`config.mk`:
```
export PLATFORM = asap7
export DESIGN_NAME = pipe_add
export DESIGN_NICKNAME = d
export VERILOG_FILES = /design/src/rtl/pipe_add_pkg.sv /design/src/rtl/pipe_add_add_seg.sv /design/src/rtl/pipe_add.sv
export SDC_FILE = /design/constraint.sdc
export NUM_CORES = 1
export LEC_CHECK = 0
export ABC_AREA = 1
export BUFFER_PORTS_ARGS = -buffer_cell BUFx2_ASAP7_75t_R
export CORE_ASPECT_RATIO = 1.75
export CORE_UTILIZATION = 38
export CORNER = TC
export CTS_CLUSTER_DIAMETER = 8
export DETAILED_ROUTE_END_ITERATION = 10
export PLACE_DENSITY = 0.64
export SYNTH_ARGS = -nofsm -noshare
export SYNTH_HDL_FRONTEND = slang
export SYNTH_HIERARCHICAL = 1
export SYNTH_MINIMUM_KEEP_SIZE = 0
export SYNTH_SLANG_ARGS = --single-unit
```
`constraint.sdc`:
```
# times in ps, capacitances in fF
create_clock -name clk -period 620 [get_ports clk]
set_input_delay 0 -clock clk [delete_from_list [all_inputs] [get_ports clk]]
set_output_delay 0 -clock clk [all_outputs]
set_load 3 [all_outputs]
```
`src/rtl/pipe_add_pkg.sv`:
```
// Shared defaults for the segmented pipelined adder/subtractor.
// Holds default geometry and the stage-0 carry-in rule.
package pipe_add_pkg;

  localparam int DEF_WIDTH  = 32;
  localparam int DEF_STAGES = 4;

  // Subtract forces carry-in to 1 (A + ~B + 1); add passes cin through.
  function automatic logic first_cin(
    input logic sub,
    input logic cin
  );
    return sub | cin;
  endfunction

endpackage

```
`src/rtl/pipe_add_add_seg.sv`:
```
// Combinational SEG-bit ripple segment adder for pipe_add.
// c_msb_in is the carry entering the segment MSB (signed overflow).
module add_seg
  import pipe_add_pkg::*;
#(
  parameter int SEG = 8
) (
  input  logic [SEG-1:0] a,
  input  logic [SEG-1:0] b,
  input  logic           cin,
  output logic [SEG-1:0] sum,
  output logic           cout,
  output logic           c_msb_in
);

  assign {cout, sum} = {1'b0, a} + {1'b0, b} + {{SEG{1'b0}}, cin};

  // sum bit = a ^ b ^ carry-in, so the MSB carry-in falls out for free.
  assign c_msb_in = sum[SEG-1] ^ a[SEG-1] ^ b[SEG-1];

endmodule

```
`src/rtl/pipe_add.sv`:
```
// Pipelined add/sub: WIDTH split into STAGES segments, carry registered.
// Optional signed-overflow output enabled by PIPE_ADD_OVF_EN.
module pipe_add
  import pipe_add_pkg::*;
#(
  parameter int WIDTH  = DEF_WIDTH,
  parameter int STAGES = DEF_STAGES
) (
  input  logic             clk,
  input  logic             rst,
  input  logic             in_valid,
  output logic             in_ready,
  input  logic [WIDTH-1:0] in_a,
  input  logic [WIDTH-1:0] in_b,
  input  logic             in_cin,
  input  logic             in_sub,
  output logic             out_valid,
  input  logic             out_ready,
  output logic [WIDTH-1:0] out_sum,
  output logic             out_cout
`ifdef PIPE_ADD_OVF_EN
  ,
  output logic             out_ovf
`endif
);

  localparam int SEG = WIDTH / STAGES;

  logic [STAGES:0]   adv;
  logic [STAGES-1:0] v;
  logic [WIDTH-1:0]  bx;

  assign bx = in_sub ? ~in_b : in_b;

  // An empty stage always advances, so bubbles collapse under stall.
  always_comb begin
    adv[STAGES] = out_ready;
    for (int k = STAGES - 1; k >= 0; k--) begin
      adv[k] = !v[k] || adv[k+1];
    end
  end

  assign in_ready = adv[0] && !rst;

  for (genvar k = 0; k < STAGES; k++) begin : g_st
    localparam int FW = WIDTH - k * SEG;

    logic [FW-1:0]        fa;
    logic [FW-1:0]        fb;
    logic [SEG-1:0]       ss;
    logic [(k+1)*SEG-1:0] sum;
    logic [(k+1)*SEG-1:0] sum_d;
    logic                 ci;
    logic                 co;
    logic                 cm;
    logic                 c;
    logic                 vin;
    logic                 unused_cm;

    assign unused_cm = cm;

    if (k == 0) begin : g_feed
      assign fa    = in_a;
      assign fb    = bx;
      assign ci    = first_cin(in_sub, in_cin);
      assign vin   = in_valid;
      assign sum_d = ss;
    end else begin : g_feed
      assign fa    = g_st[k-1].g_op.a;
      assign fb    = g_st[k-1].g_op.b;
      assign ci    = g_st[k-1].c;
      assign vin   = v[k-1];
      assign sum_d = {ss, g_st[k-1].sum};
    end

    add_seg #(
      .SEG(SEG)
    ) u_seg (
      .a        (fa[SEG-1:0]),
      .b        (fb[SEG-1:0]),
      .cin      (ci),
      .sum      (ss),
      .cout     (co),
      .c_msb_in (cm)
    );

    always_ff @(posedge clk) begin
      if (rst) begin
        v[k] <= 1'b0;
        sum  <= '0;
        c    <= 1'b0;
      end else if (adv[k]) begin
        v[k] <= vin;
        sum  <= sum_d;
        c    <= co;
      end
    end

    // Operand skew: carry forward only the segments not yet consumed.
    if (FW > SEG) begin : g_op
      logic [FW-SEG-1:0] a;
      logic [FW-SEG-1:0] b;

      always_ff @(posedge clk) begin
        if (adv[k]) begin
          a <= fa[FW-1:SEG];
          b <= fb[FW-1:SEG];
        end
      end
    end
  end

  assign out_valid = v[STAGES-1];
  assign out_sum   = g_st[STAGES-1].sum;
  assign out_cout  = g_st[STAGES-1].c;

`ifdef PIPE_ADD_OVF_EN
  always_ff @(posedge clk) begin
    if (rst) begin
      out_ovf <= 1'b0;
    end else if (adv[STAGES-1]) begin
      out_ovf <= g_st[STAGES-1].cm ^ g_st[STAGES-1].co;
    end
  end
`endif

endmodule
```
=== Yosys cells after proc, flatten, opt, wreduce, memory -nomap -nowiden ===
Index checks and enable logic that the tools add are counted.

* Reduce and logical (&&, ||, !) cells: 10
* Add/sub/neg operators: 8
* Bitwise operators: 2
* Muxes and demuxes: 1

{| class="wikitable"
|+ Operators by type and width
! cell !! count
|-
| adder 8 x 8 -> 9 bit || 4
|-
| adder 9 x 1 -> 9 bit || 4
|-
| 2-to-1 mux 32 bit || 1
|-
| inverter 32 bit || 1
|-
| logical NOT 1 bit || 5
|-
| logical OR 1 bit || 4
|-
| logical AND 1 bit || 1
|-
| OR 1 bit || 1
|}

* Output and inout port bits: 35
* Input bits: 70
* Logic and storage cells: 39
* Register bits: 184

=== Logic depth before layout (Yosys ltp) ===
Gate-level depths: netlist of run 1.

* Depth in word-level cells: 6
* Depth in mapped cells: 13

=== By module ===
The synthesis of run 1 kept the hierarchy.

{| class="wikitable"
|+ By module, submodules not included
! module !! area an instance (um^2) !! times used !! sequential area each (um^2) !! cells each
|-
| pipe_add || 107.455 || 1 || 53.654 || 779
|-
| add_seg at g_st[1].u_seg ... || 7.305 || 3 || 0.000 || 72
|-
| add_seg at g_st[0].u_seg || 7.932 || 1 || 0.000 || 72
|}

=== Least setup slack after synthesis of run 1 ===
Ideal clock, no wire load.

* Path type: input-to-reg
* Start point: input in_sub
* End point: register g_st[0].sum[6]
* Data arrival time: 289.6 ps
* Cell stages on the path: 13
* Path buffers: 2
* Required time: 599.5 ps
* Setup time: 20.5 ps
* Slack: 309.9 ps
* Cells stage by stage: BUFx2 > BUFx2 > XOR2x2 > FAx1 > INVx2 > FAx1 > INVx1 > NAND2x2 > NOR2x1 > OAI21x1 > XOR2x1 > NOR2x1 > NOR2x1

* Longest elaborated chain between the ends: 3
* Elaborated cells on any way between the ends: 4
* Classes of those cells: 2 x add/sub; 1 x mux; 1 x bitwise

{| class="wikitable"
|+ Ends and longest elaborated chain
! item !! RTL line !! source
|-
| start: declaration || pipe_add.sv:16 || <nowiki>input logic in_sub,</nowiki>
|-
| 2-to-1 mux 32 bit || pipe_add.sv:33 || <nowiki>assign bx = in_sub ? ~in_b : in_b;</nowiki>
|-
| net bx[0] || pipe_add.sv:31 || <nowiki>logic [WIDTH-1:0] bx;</nowiki>
|-
| adder 8 x 8 -> 9 bit || pipe_add_add_seg.sv:16 || <nowiki>assign {cout, sum} = {1'b0, a} + {1'b0, b} + {{SEG{1'b0}}, cin};</nowiki>
|-
| adder 9 x 1 -> 9 bit || pipe_add_add_seg.sv:16 ||
|-
| net g_st[0].ss[6] || pipe_add.sv:50 || <nowiki>logic [SEG-1:0] ss;</nowiki>
|-
| end signal: assignment || pipe_add.sv:94 || <nowiki>sum <= sum_d;</nowiki>
|-
| end: declaration || pipe_add.sv:51 || <nowiki>logic [(k+1)*SEG-1:0] sum;</nowiki>
|}

The timed path passes the listed nets, and every way through them passes these cells.
A chain may end at the register's enable or synchronous reset.

=== Worst setup path after layout of run 1 ===
* Start point: register v[3], in the netlist out_valid
* End point: output in_ready

* Longest elaborated chain between the ends: 6

{| class="wikitable"
|+ Ends and longest elaborated chain
! item !! RTL line !! source
|-
| start: declaration || pipe_add.sv:30 || <nowiki>logic [STAGES-1:0] v;</nowiki>
|-
| start signal: indexed assignment || pipe_add.sv:93 || <nowiki>v[k] <= vin;</nowiki>
|-
| logical NOT 1 bit || pipe_add.sv:39 || <nowiki>adv[k] = !v[k] || adv[k+1];</nowiki>
|-
| logical OR 1 bit (4 in series) || pipe_add.sv:39 ||
|-
| logical AND 1 bit || pipe_add.sv:43 || <nowiki>assign in_ready = adv[0] && !rst;</nowiki>
|-
| end: declaration || pipe_add.sv:12 || <nowiki>output logic in_ready,</nowiki>
|}

Every way passes these cells.

==> reports/metrics.csv, run 1 <==
stage,metric,value,unit
place,io_buffers,104,
detailed_routing,m3_wirelength,997,microns
clock_tree,cts_tree,built,
clock_tree,post_cts_resized,0,
final_layout,fin_util,47.19,%
power_and_ir_drop,p_sw,0.2971,mW
final_layout,drive_gt1_share,37.60,%
detailed_routing,wirelength,2.039,mm
logic_synthesis,syn-cell-area,137.0,sq um
detailed_routing,antenna_left,0,
flow_run,drv_cap,0,
setup_path,reg2reg_depth,7,
clock_tree,clkSinkCount,184,
global_routing,grt_first_pass_wirelength,3.539,mm
floorplan,initial_utilization,38.53,%
setup_path,crit_chain,NOR3x2 > NAND2x2 > NOR2x1 > NOR2x1 > BUFx2,
detailed_routing,drt-m2-wl,870,microns
clock_tree,hold_buffers,184,
timing,drv_slew,0,
final_layout,final_net_count,1400,
worst_hold_path,min_to,g_st[0].c$_SDFFE_PP0P_,
floorplan,num_io_pins,105,
timing,fin_setup_tns,0,ps
floorplan,die_x,16.35,microns
worst_hold_path,hold_path.startpoint,in_a[7],
place,dp_hpwl,1.510,mm
setup_path,cp_num_buf_inv,1,
final_layout,n_antenna_cell,0,
clock_tree,ctsLongestPathBuffers,2,
clock_tree,numCtsBuffers,17,
setup_path,start_kind,flop,
detailed_routing,wl_per_cell,1.342,microns
clock_tree,cts_root_buf,BUFx8,
detailed_routing,wl_m4,113,microns
place,pre_cts_slack,249.4,ps
timing,fin_ws,185.6,ps
power_and_ir_drop,leakage,133.4,nW
power_and_ir_drop,pwr-share-clk,37.3,%
floorplan,die_y,27.11,microns
setup_path,cp-startpoint,out_valid$_SDFFE_PP0P_,
setup_path,critPathKind,reg2out,
global_routing,grtUsageTotal,5.935,%
global_routing,grt_pass1_vias,8149,
floorplan,die_area,443.3,sq um
detailed_routing,firstDrtPassIters,3,
setup_path,required,620,ps
setup_path,rr_endpoint,g_st[0].g_op.a[6]$_DFFE_PP_,
clock_tree,cts.clk_slew.worst_paths,14,ps
run_status,outcome,"finished, final reports clean",
detailed_routing,drt_iter0_drc,198,
setup_path,r2r_start,out_valid$_SDFFE_PP0P_,
setup_path,crit_path_end_kind,output port,
detailed_routing,drc,0,
floorplan,core,355.5,sq um
clock_tree,clock_latency,81,ps
power_and_ir_drop,seqPwrFrac,40.0,%
final_layout,area_growth,22.50,%
final_layout,stdcell_area,167.8,sq um
clock_tree,post-cts-setup-buffers,0,
power_and_ir_drop,switching_share,28.33,%
detailed_routing,dr.max_layer_used,M5,
timing,hold_viol_final,0,
logic_synthesis,syn_inst,1063,
power_and_ir_drop,powerDensity,6252,nW/um^2
power_and_ir_drop,power_frac_comb,22.8,%
timing,hold_slack,2.819,ps
timing,period_minus_slack,434.4,ps
global_routing,gr-total-overflow,0,
final_layout,nFillCells,1826,
detailed_routing,dr_total_vias,8374,
timing,timing.fmax,2302,MHz
setup_path,slowest_delay,87,ps
timing,relSlewSlack,20.04,%
power_and_ir_drop,max-vdd-ir-drop,2.538,mV
setup_path,cp_slowest_cell,NOR2x1,
place,place.gp.congestion,0.5181,
timing,fin_crit_sh,70.07,%
power_and_ir_drop,p_int,0.7515,mW
setup_path,crit_arrival,434,ps
worst_hold_path,hold_path_class,in2reg,
timing,worst_slew_pin_slew,255.9,ps
timing,finalSetupViolations,0,
detailed_routing,viasPerCell,5.513,
clock_tree,cts_htree_levels,4,
setup_path,cp_max_fo,25,
setup_path,cp_common_cell,NOR2x1,
power_and_ir_drop,total_power,1.049,mW
place,place_area,146.3,sq um
logic_synthesis,postSynthAreaPerCell,0.1288,sq um
global_routing,grt_max_degree,68,
worst_hold_path,whs_path_depth,7,
floorplan,fp-row-count,92,
timing,rsz0062_at_grt,no,
place,place_inst,1303,
timing,fin_skew,7.889,ps
logic_synthesis,synth_fp_nets,1141,
logic_synthesis,yosysWarnings,36,
setup_path,critPathTopFamily,simple AND/OR/NAND/NOR gates,
setup_path,r2r_slack,241,ps
final_layout,fin_cells,1519,
[how the worst max path moves through the flow]
| stage | to | slack [ps] | depth (start not counted) |
|---|---|---|---|
| final | in_ready | 186 | 5 |
| after global routing | in_ready | 154 | 5 |
| after CTS | in_ready | 175 | 5 |
| after detailed placement | g_st[1].g_op.a[5]$_DFFE_PP_ | 249 | 5 |
| after global placement | g_st[1].g_op.a[4]$_DFFE_PP_ | 258 | 5 |
| after floorplan | g_st[0].sum[6]$_SDFFE_PP0P_ | 310 | 13 |
[power groups by stage]
stage / Combinational [mW] / Clock, mW / Sequential (mW)
floorplan: 0.190 / 0 / 0.426
global placement: 0.218 / 0 / 0.429
detailed placement: 0.219 / 0 / 0.429
CTS: 0.241 / 0.397 / 0.419
global route: 0.253 / 0.407 / 0.421
finish: 0.239 / 0.391 / 0.419
[worst reg2reg max path: cells and delay by family (launching register included)]
kind | cells | stage delay, ps
and+or+nand+nor | 3 | 174
buffers and inverters | 3 | 109
DFF | 1 | 75
AOI/OAI and AO/OA | 1 | 7
[layout by cell type, fill, tap and decap left out, types with 2 or more instances in the layout]
cell          instances
AND2x2                6
AND3x1                8
AO21x1               75
AO21x2                5
AOI21x1              46
BUFx16f              16
BUFx2               288
BUFx24                2
BUFx3                 2
BUFx6f                2
CKINVDCx5p33          2
DFFHQNx1            184
FAx1                  8
INVx1               166
INVx2                10
INVx3                 5
INVx5                 3
INVx6                 3
NAND2x1             134
NAND2x2              10
NOR2x1               90
NOR2x2                6
OA211x2              33
OA21x2               35
OAI21x1             107
XNOR2x1               4
XNOR2x2               3
XOR2x1                9
XOR2x2               64
[registers in the layout (all words and copies together), names as in the netlist]
register	cells
out_cout	1
g_st.sum	48
g_st.g_op.a	48
out_valid	1
g_st.c	3
out_sum	32
g_st.vin	3
g_st.g_op.b	48
[area by class of cell]
| type | instances | area, sq um | share of cell area (%) |
|---|---|---|---|
| Sequential cell | 184 | 53.65 | 31.98 |
| Clock inverter | 11 | 1.589 | 0.9473 |
| Multi-Input combinational cell | 648 | 71.12 | 42.40 |
| Inverter | 179 | 8.063 | 4.806 |
| Clock buffer | 21 | 6.503 | 3.876 |
| Tap cell | 184 | 5.365 | 3.198 |
| Timing Repair Buffer | 292 | 21.46 | 12.79 |
[metal layers]
layer	track usage (%)	up-vias
M1	-	3799
M2	13.41	4330
M3	11.87	199
M4	1.661	46
M5	2.016	0
M6	0	0
M7	0	-
No activity file was read; power rests on OpenSTA's default activity.
==> run 2, diff against run 1 <==
==> constraint.sdc (replaced) <==
# times in ps, capacitances in fF
create_clock -name clk -period 405 [get_ports clk]
set_input_delay 0 -clock clk [delete_from_list [all_inputs] [get_ports clk]]
set_output_delay 0 -clock clk [all_outputs]
set_load 3 [all_outputs]
==> reports/metrics.csv, run 2 (synthesis gave the netlist of run 1 again) <==
stage,metric,value,unit,change
run_status,outcome,"finished, final reports clean",,
timing,fin_crit_sh,83.98,%,
global_routing,grt_pass1_vias,8326,,+2.2%
clock_tree,clock_latency,79,ps,-2 ps
setup_path,rr_endpoint,g_st[0].g_op.a[13]$_DFFE_PP_,,
power_and_ir_drop,powerDensity,9608,nW/um^2,+54%
setup_path,r2r_slack,65,ps,-177 ps
setup_path,reg2reg_depth,7,,unchanged
timing,drv_slew,0,,unchanged
timing,period_minus_slack,340.1,ps,
timing,fin_skew,6.394,ps,-1.495 ps
setup_path,cp-endpoint,g_st[0].g_op.a[13]$_DFFE_PP_,,
place,place.gp.congestion,0.5150,,-0.60%
power_and_ir_drop,leakage,135.3,nW,+1.4%
place,dp_hpwl,1.543,mm,+2.2%
setup_path,crit_path_end_kind,flop,,
detailed_routing,drc,0,,unchanged
clock_tree,ctsLongestPathBuffers,2,,unchanged
final_layout,final_cell_mix,"289 x BUFx2, 184 x DFFHQNx1, 166 x INVx1, 134 x NAND2x1, 107 x OAI21x1",,
setup_path,required,470,ps,-150 ps
detailed_routing,dr_total_vias,8351,,-0.27%
detailed_routing,wl_per_cell,1.327,microns,-1.2%
timing,relSlewSlack,37.85,%,+18 points
timing,timing.fmax,2940,MHz,
place,pre_cts_slack,80.67,ps,-168.8 ps
clock_tree,cts_tree,built,,
final_layout,nFillCells,1837,,+0.60%
final_layout,final_net_count,1405,,+0.36%
detailed_routing,drt_iter0_drc,129,,-35%
global_routing,grtUsageTotal,5.975,%,+0.041 points
final_layout,n_antenna_cell,0,,unchanged
timing,rsz0062_at_grt,no,,
floorplan,fp-row-count,92,,unchanged
place,io_buffers,104,,unchanged
final_layout,drive_gt1_share,37.84,%,+0.23 points
final_layout,top_regs,"g_st.g_op.a (48), g_st.g_op.b (48), g_st.sum (48)",,
power_and_ir_drop,max-vdd-ir-drop,3.679,mV,+45%
floorplan,core,355.5,sq um,unchanged
detailed_routing,viasPerCell,5.480,,-0.60%
clock_tree,cts_htree_levels,4,,unchanged
final_layout,area_growth,22.81,%,
detailed_routing,firstDrtPassIters,4,,+1
global_routing,grt_max_degree,83,,+22%
global_routing,gr-total-overflow,0,,unchanged
clock_tree,cts.clk_slew.worst_paths,13,ps,about the same
floorplan,die_x,16.35,microns,unchanged
setup_path,start_kind,flop,,
setup_path,cp_max_fo,43,,+72%
timing,worst_slew_pin_slew,198.9,ps,-56.99 ps
flow_run,drv_cap,0,,unchanged
clock_tree,post-cts-setup-buffers,0,,unchanged
final_layout,final_common_cell,BUFx2,,
clock_tree,numCtsBuffers,17,,unchanged
timing,fin_ws,64.89,ps,-120.7 ps
setup_path,crit_arrival,405,ps,-30 ps
setup_path,critPathKind,reg2reg,,
floorplan,die_area,443.3,sq um,unchanged
timing,fin_setup_tns,0,ps,unchanged
timing,finalSetupViolations,0,,unchanged
floorplan,die_y,27.11,microns,unchanged
timing,hold_viol_final,0,,unchanged
worst_hold_path,hold_path_class,in2reg,,
floorplan,num_io_pins,105,,unchanged
floorplan,initial_utilization,38.53,%,unchanged
clock_tree,clkSinkCount,184,,unchanged
detailed_routing,wirelength,2.022,mm,-0.83%
clock_tree,cts_root_buf,BUFx8,,
setup_path,r2r_start,g_st[2].vin$_SDFFE_PP0P_,,
setup_path,cp-startpoint,g_st[2].vin$_SDFFE_PP0P_,,
global_routing,grt_first_pass_wirelength,3.575,mm,+1.0%
detailed_routing,antenna_left,0,,unchanged
run 2: changes by cell type in the layout (fill, tap and decap cells not counted), sizes merged:
cell and change:
CKINVDC -2, BUF +11, INV -4
run 2: report_power, final:
| group | total [mW] | switching (mW) | internal (mW) |
|---|---|---|---|
| combinational | 0.364 | 0.181 | 0.183 |
| sequential | 0.642 | 0.0343 | 0.607 |
| clock | 0.610 | 0.220 | 0.390 |
run 2: per-layer routing:
| metal | up-vias | global-route usage [%] | wire, microns |
|---|---|---|---|
| M3 | 199 | 12.07 | 994 |
| M1 | 3810 | - | - |
| M4 | 40 | 1.759 | 114 |
| M2 | 4302 | 13.37 | 860 |
| M7 | - | 0 | 0 |
| M5 | 0 | 1.944 | 54 |
| M6 | 0 | 0 | 0 |
run 2: cell type report:
class | count | area [sq um] | area share (%)
Multi-Input combinational cell | 648 | 71.12 | 42.28
Timing Repair Buffer | 297 | 22.10 | 13.14
Tap cell | 184 | 5.365 | 3.190
Clock buffer | 27 | 7.392 | 4.395
Clock inverter | 5 | 0.4957 | 0.2947
Sequential cell | 184 | 53.65 | 31.90
Inverter | 179 | 8.063 | 4.794
run 2: what timing repair did:
item	CTS	global route
hold buffers	182	0
endpoints found under the hold margin	79	0
endpoints found under the setup margin	0	0
gates resized for setup	0	0
run 2: critical path: stages, from the launching register on:
cell and delay [ps]:
DFFHQNx1 64, INVx2 50, NAND3x2 66, BUFx6f 53, NAND2x1 18, BUFx2 25, OAI21x1 7, BUFx2 22
run 2: how the worst min path moves through the flow:
| stage | start | to | slack (ps) | cells past startpoint |
|---|---|---|---|---|
| detailed placement | in_a[10] | g_st[0].g_op.a[2]$_DFFE_PP_ | 26 | 3 |
| finish | out_ready | g_st[1].sum[8]$_SDFFE_PP0P_ | 4 | 5 |
| CTS | in_a[4] | g_st[0].sum[4]$_SDFFE_PP0P_ | 0.7 | 5 |
| global route | in_a[4] | g_st[0].sum[4]$_SDFFE_PP0P_ | 0.6 | 5 |
| global placement | in_a[21] | g_st[0].g_op.a[13]$_DFFE_PP_ | 26 | 3 |
| floorplan | in_a[8] | g_st[0].g_op.a[0]$_DFFE_PP_ | 8 | 2 |
run 2: per-stage QoR:
stage	total power [mW]	hold slack (ps)	area, sq um	utilization (%)	std cells
floorplan	0.9423	7.510	137.0	-	1063
global placement	0.9884	25.62	147.0	41.37	1310
detailed placement	0.9916	26.01	147.0	41.37	1310
CTS	1.630	0.7249	168.2	47.32	1524
global route	1.667	0.5515	168.2	47.32	1524
finish	1.616	3.864	168.2	47.32	1524
==> run 3, diff against run 2 <==
==> constraint.sdc (replaced) <==
# times in ps, capacitances in fF
create_clock -name clk -period 340 [get_ports clk]
set_input_delay 0 -clock clk [delete_from_list [all_inputs] [get_ports clk]]
set_output_delay 0 -clock clk [all_outputs]
set_load 3 [all_outputs]
==> reports/metrics.csv, run 3 (synthesis gave the netlist of run 1 again) <==
stage,metric,value,unit,change
power_and_ir_drop,total_power,1.899,mW,+18%
global_routing,top_usage_layer,M2,,
power_and_ir_drop,leakage,136.5,nW,+0.93%
power_and_ir_drop,max-vdd-ir-drop,4.202,mV,+14%
timing,fin_skew,8.781,ps,+2.387 ps
timing,rsz0062_at_grt,no,,
setup_path,cp_slowest_cell,DFFHQNx1,,
global_routing,gr-total-overflow,0,,unchanged
timing,relSlewSlack,58.07,%,+20 points
setup_path,critPathKind,reg2out,,
setup_path,critical_path_depth,5,,-2
place,place.gp.congestion,0.5162,,+0.23%
floorplan,core,355.5,sq um,unchanged
clock_tree,clock_latency,82,ps,+3 ps
global_routing,grt_use_m4,1.893,%,+0.13 points
global_routing,grt_max_degree,82,,-1.2%
floorplan,num_io_pins,105,,unchanged
timing,fin_setup_tns,0,ps,unchanged
setup_path,crit_chain,NOR3x2 > NAND2x2 > NOR2x1 > NOR2x1 > BUFx2,,
detailed_routing,dr_total_vias,8506,,+1.9%
setup_path,cp_max_fo,11,,-74%
timing,timing.fmax,3167,MHz,
timing,period_minus_slack,315.7,ps,
place,io_buffers,104,,unchanged
global_routing,grt_pass1_vias,8474,,+1.8%
final_layout,fin_util,47.96,%,+0.64 points
final_layout,final_cell_mix,"300 x BUFx2, 184 x DFFHQNx1, 166 x INVx1, 134 x NAND2x1, 107 x OAI21x1",,
timing,hold_slack,4.817,ps,+0.9524 ps
detailed_routing,wirelength,2.066,mm,+2.2%
detailed_routing,wl_per_cell,1.340,microns,+0.98%
detailed_routing,viasPerCell,5.516,,+0.67%
global_routing,grt_first_pass_wirelength,3.684,mm,+3.0%
flow_run,drv_cap,0,,unchanged
setup_path,start_kind,flop,,
timing,hold_viol_final,0,,unchanged
run_status,outcome,"finished, final reports clean",,
timing,drv_slew,0,,unchanged
final_layout,final_common_cell,BUFx2,,
clock_tree,ctsLongestPathBuffers,2,,unchanged
clock_tree,numCtsBuffers,17,,unchanged
final_layout,n_antenna_cell,0,,unchanged
clock_tree,cts_tree,built,,
floorplan,die_y,27.11,microns,unchanged
setup_path,cp_num_buf_inv,1,,-3
detailed_routing,drt_iter0_drc,154,,+19%
timing,fin_crit_sh,92.86,%,
final_layout,area_growth,24.49,%,
floorplan,initial_utilization,38.53,%,unchanged
timing,fin_ws,24.27,ps,-40.62 ps
detailed_routing,firstDrtPassIters,3,,-1
floorplan,die_x,16.35,microns,unchanged
final_layout,drive_gt1_share,38.66,%,+0.82 points
detailed_routing,drc,0,,unchanged
worst_hold_path,whs_path_depth,4,,-1
clock_tree,cts.clk_slew.worst_paths,15,ps,+2 ps
setup_path,crit_arrival,316,ps,-89 ps
clock_tree,cts_root_buf,BUFx8,,
final_layout,multi_input_area,71.12,sq um,unchanged
place,pre_cts_slack,35.14,ps,-45.53 ps
setup_path,required,340,ps,-130 ps
final_layout,nFillCells,1879,,+2.3%
setup_path,slowest_delay,73,ps,+7 ps
setup_path,crit_path_end_kind,output port,,
place,dp_hpwl,1.557,mm,+0.86%
setup_path,cp_common_cell,NOR2x1,,
global_routing,grtUsageTotal,6.126,%,+0.15 points
global_routing,grt_use_m3,12.32,%,+0.25 points
setup_path,r2r_slack,38,ps,-27 ps
detailed_routing,antenna_left,0,,unchanged
floorplan,fp-row-count,92,,unchanged
final_layout,final_net_count,1423,,+1.3%
clock_tree,clkSinkCount,184,,unchanged
setup_path,critPathTopFamily,simple AND/OR/NAND/NOR gates,,
floorplan,die_area,443.3,sq um,unchanged
clock_tree,cts_htree_levels,4,,unchanged
power_and_ir_drop,powerDensity,11140,nW/um^2,+16%
clock_tree,post_cts_resized,0,,unchanged
final_layout,top_regs,"g_st.g_op.a (48), g_st.g_op.b (48), g_st.sum (48)",,
global_routing,use_m2,13.86,%,+0.49 points
setup_path,reg2reg_depth,11,,+4
final_layout,seqCellArea,53.65,sq um,unchanged
worst_hold_path,hold_path_class,in2reg,,
timing,finalSetupViolations,0,,unchanged
timing,worst_slew_pin_slew,134.2,ps,-64.71 ps
[run 3: routing by layer]
layer	share of wire, %	wire (microns)
M7	0	0
M6	0	0
M5	2.4	50
M4	5.5	113
M3	49	1010
M2	43	891
[run 3: timing repair]
action                                 in CTS  in global routing
setup buffers                               0                  0
hold buffers                              196                  0
setup endpoints to repair                   0                  0
endpoints found under the hold margin      86                  0
[run 3: cell type report]
cell class                      instances  share of cell area [%]
Timing Repair Buffer                  315                   13.87
Tap cell                              184                   3.147
Clock inverter                         13                   1.574
Sequential cell                       184                   31.47
Inverter                              179                   4.729
Clock buffer                           19                   3.489
Multi-Input combinational cell        648                   41.72
[run 3: tightest hold or removal path: cells and delay by family]
kind	cells	cell delay, ps
AO/OA/AOI/OAI	2	35
buffers and inverters	2	61
[run 3: final timing paths]
check | to | from
max | in_ready | out_valid$_SDFFE_PP0P_
min reg2reg | g_st[2].sum[3]$_SDFFE_PP0P_ | g_st[1].sum[3]$_SDFFE_PP0P_
max reg2reg | g_st[1].sum[14]$_SDFFE_PP0P_ | g_st[0].g_op.b[0]$_DFFE_PP_
min | g_st[2].sum[11]$_SDFFE_PP0P_ | rst
[run 3: power breakdown]
part / internal [mW] / total (mW) / switching, mW
clock: 0.401 / 0.696 / 0.295
combinational: 0.221 / 0.440 / 0.218
sequential: 0.722 / 0.763 / 0.0409
[run 3: stage by stage]
step	instances	cell area [sq um]
floorplan	1063	137.0
global placement	1314	147.6
detailed placement	1314	147.6
CTS	1542	170.5
global route	1542	170.5
finish	1542	170.5
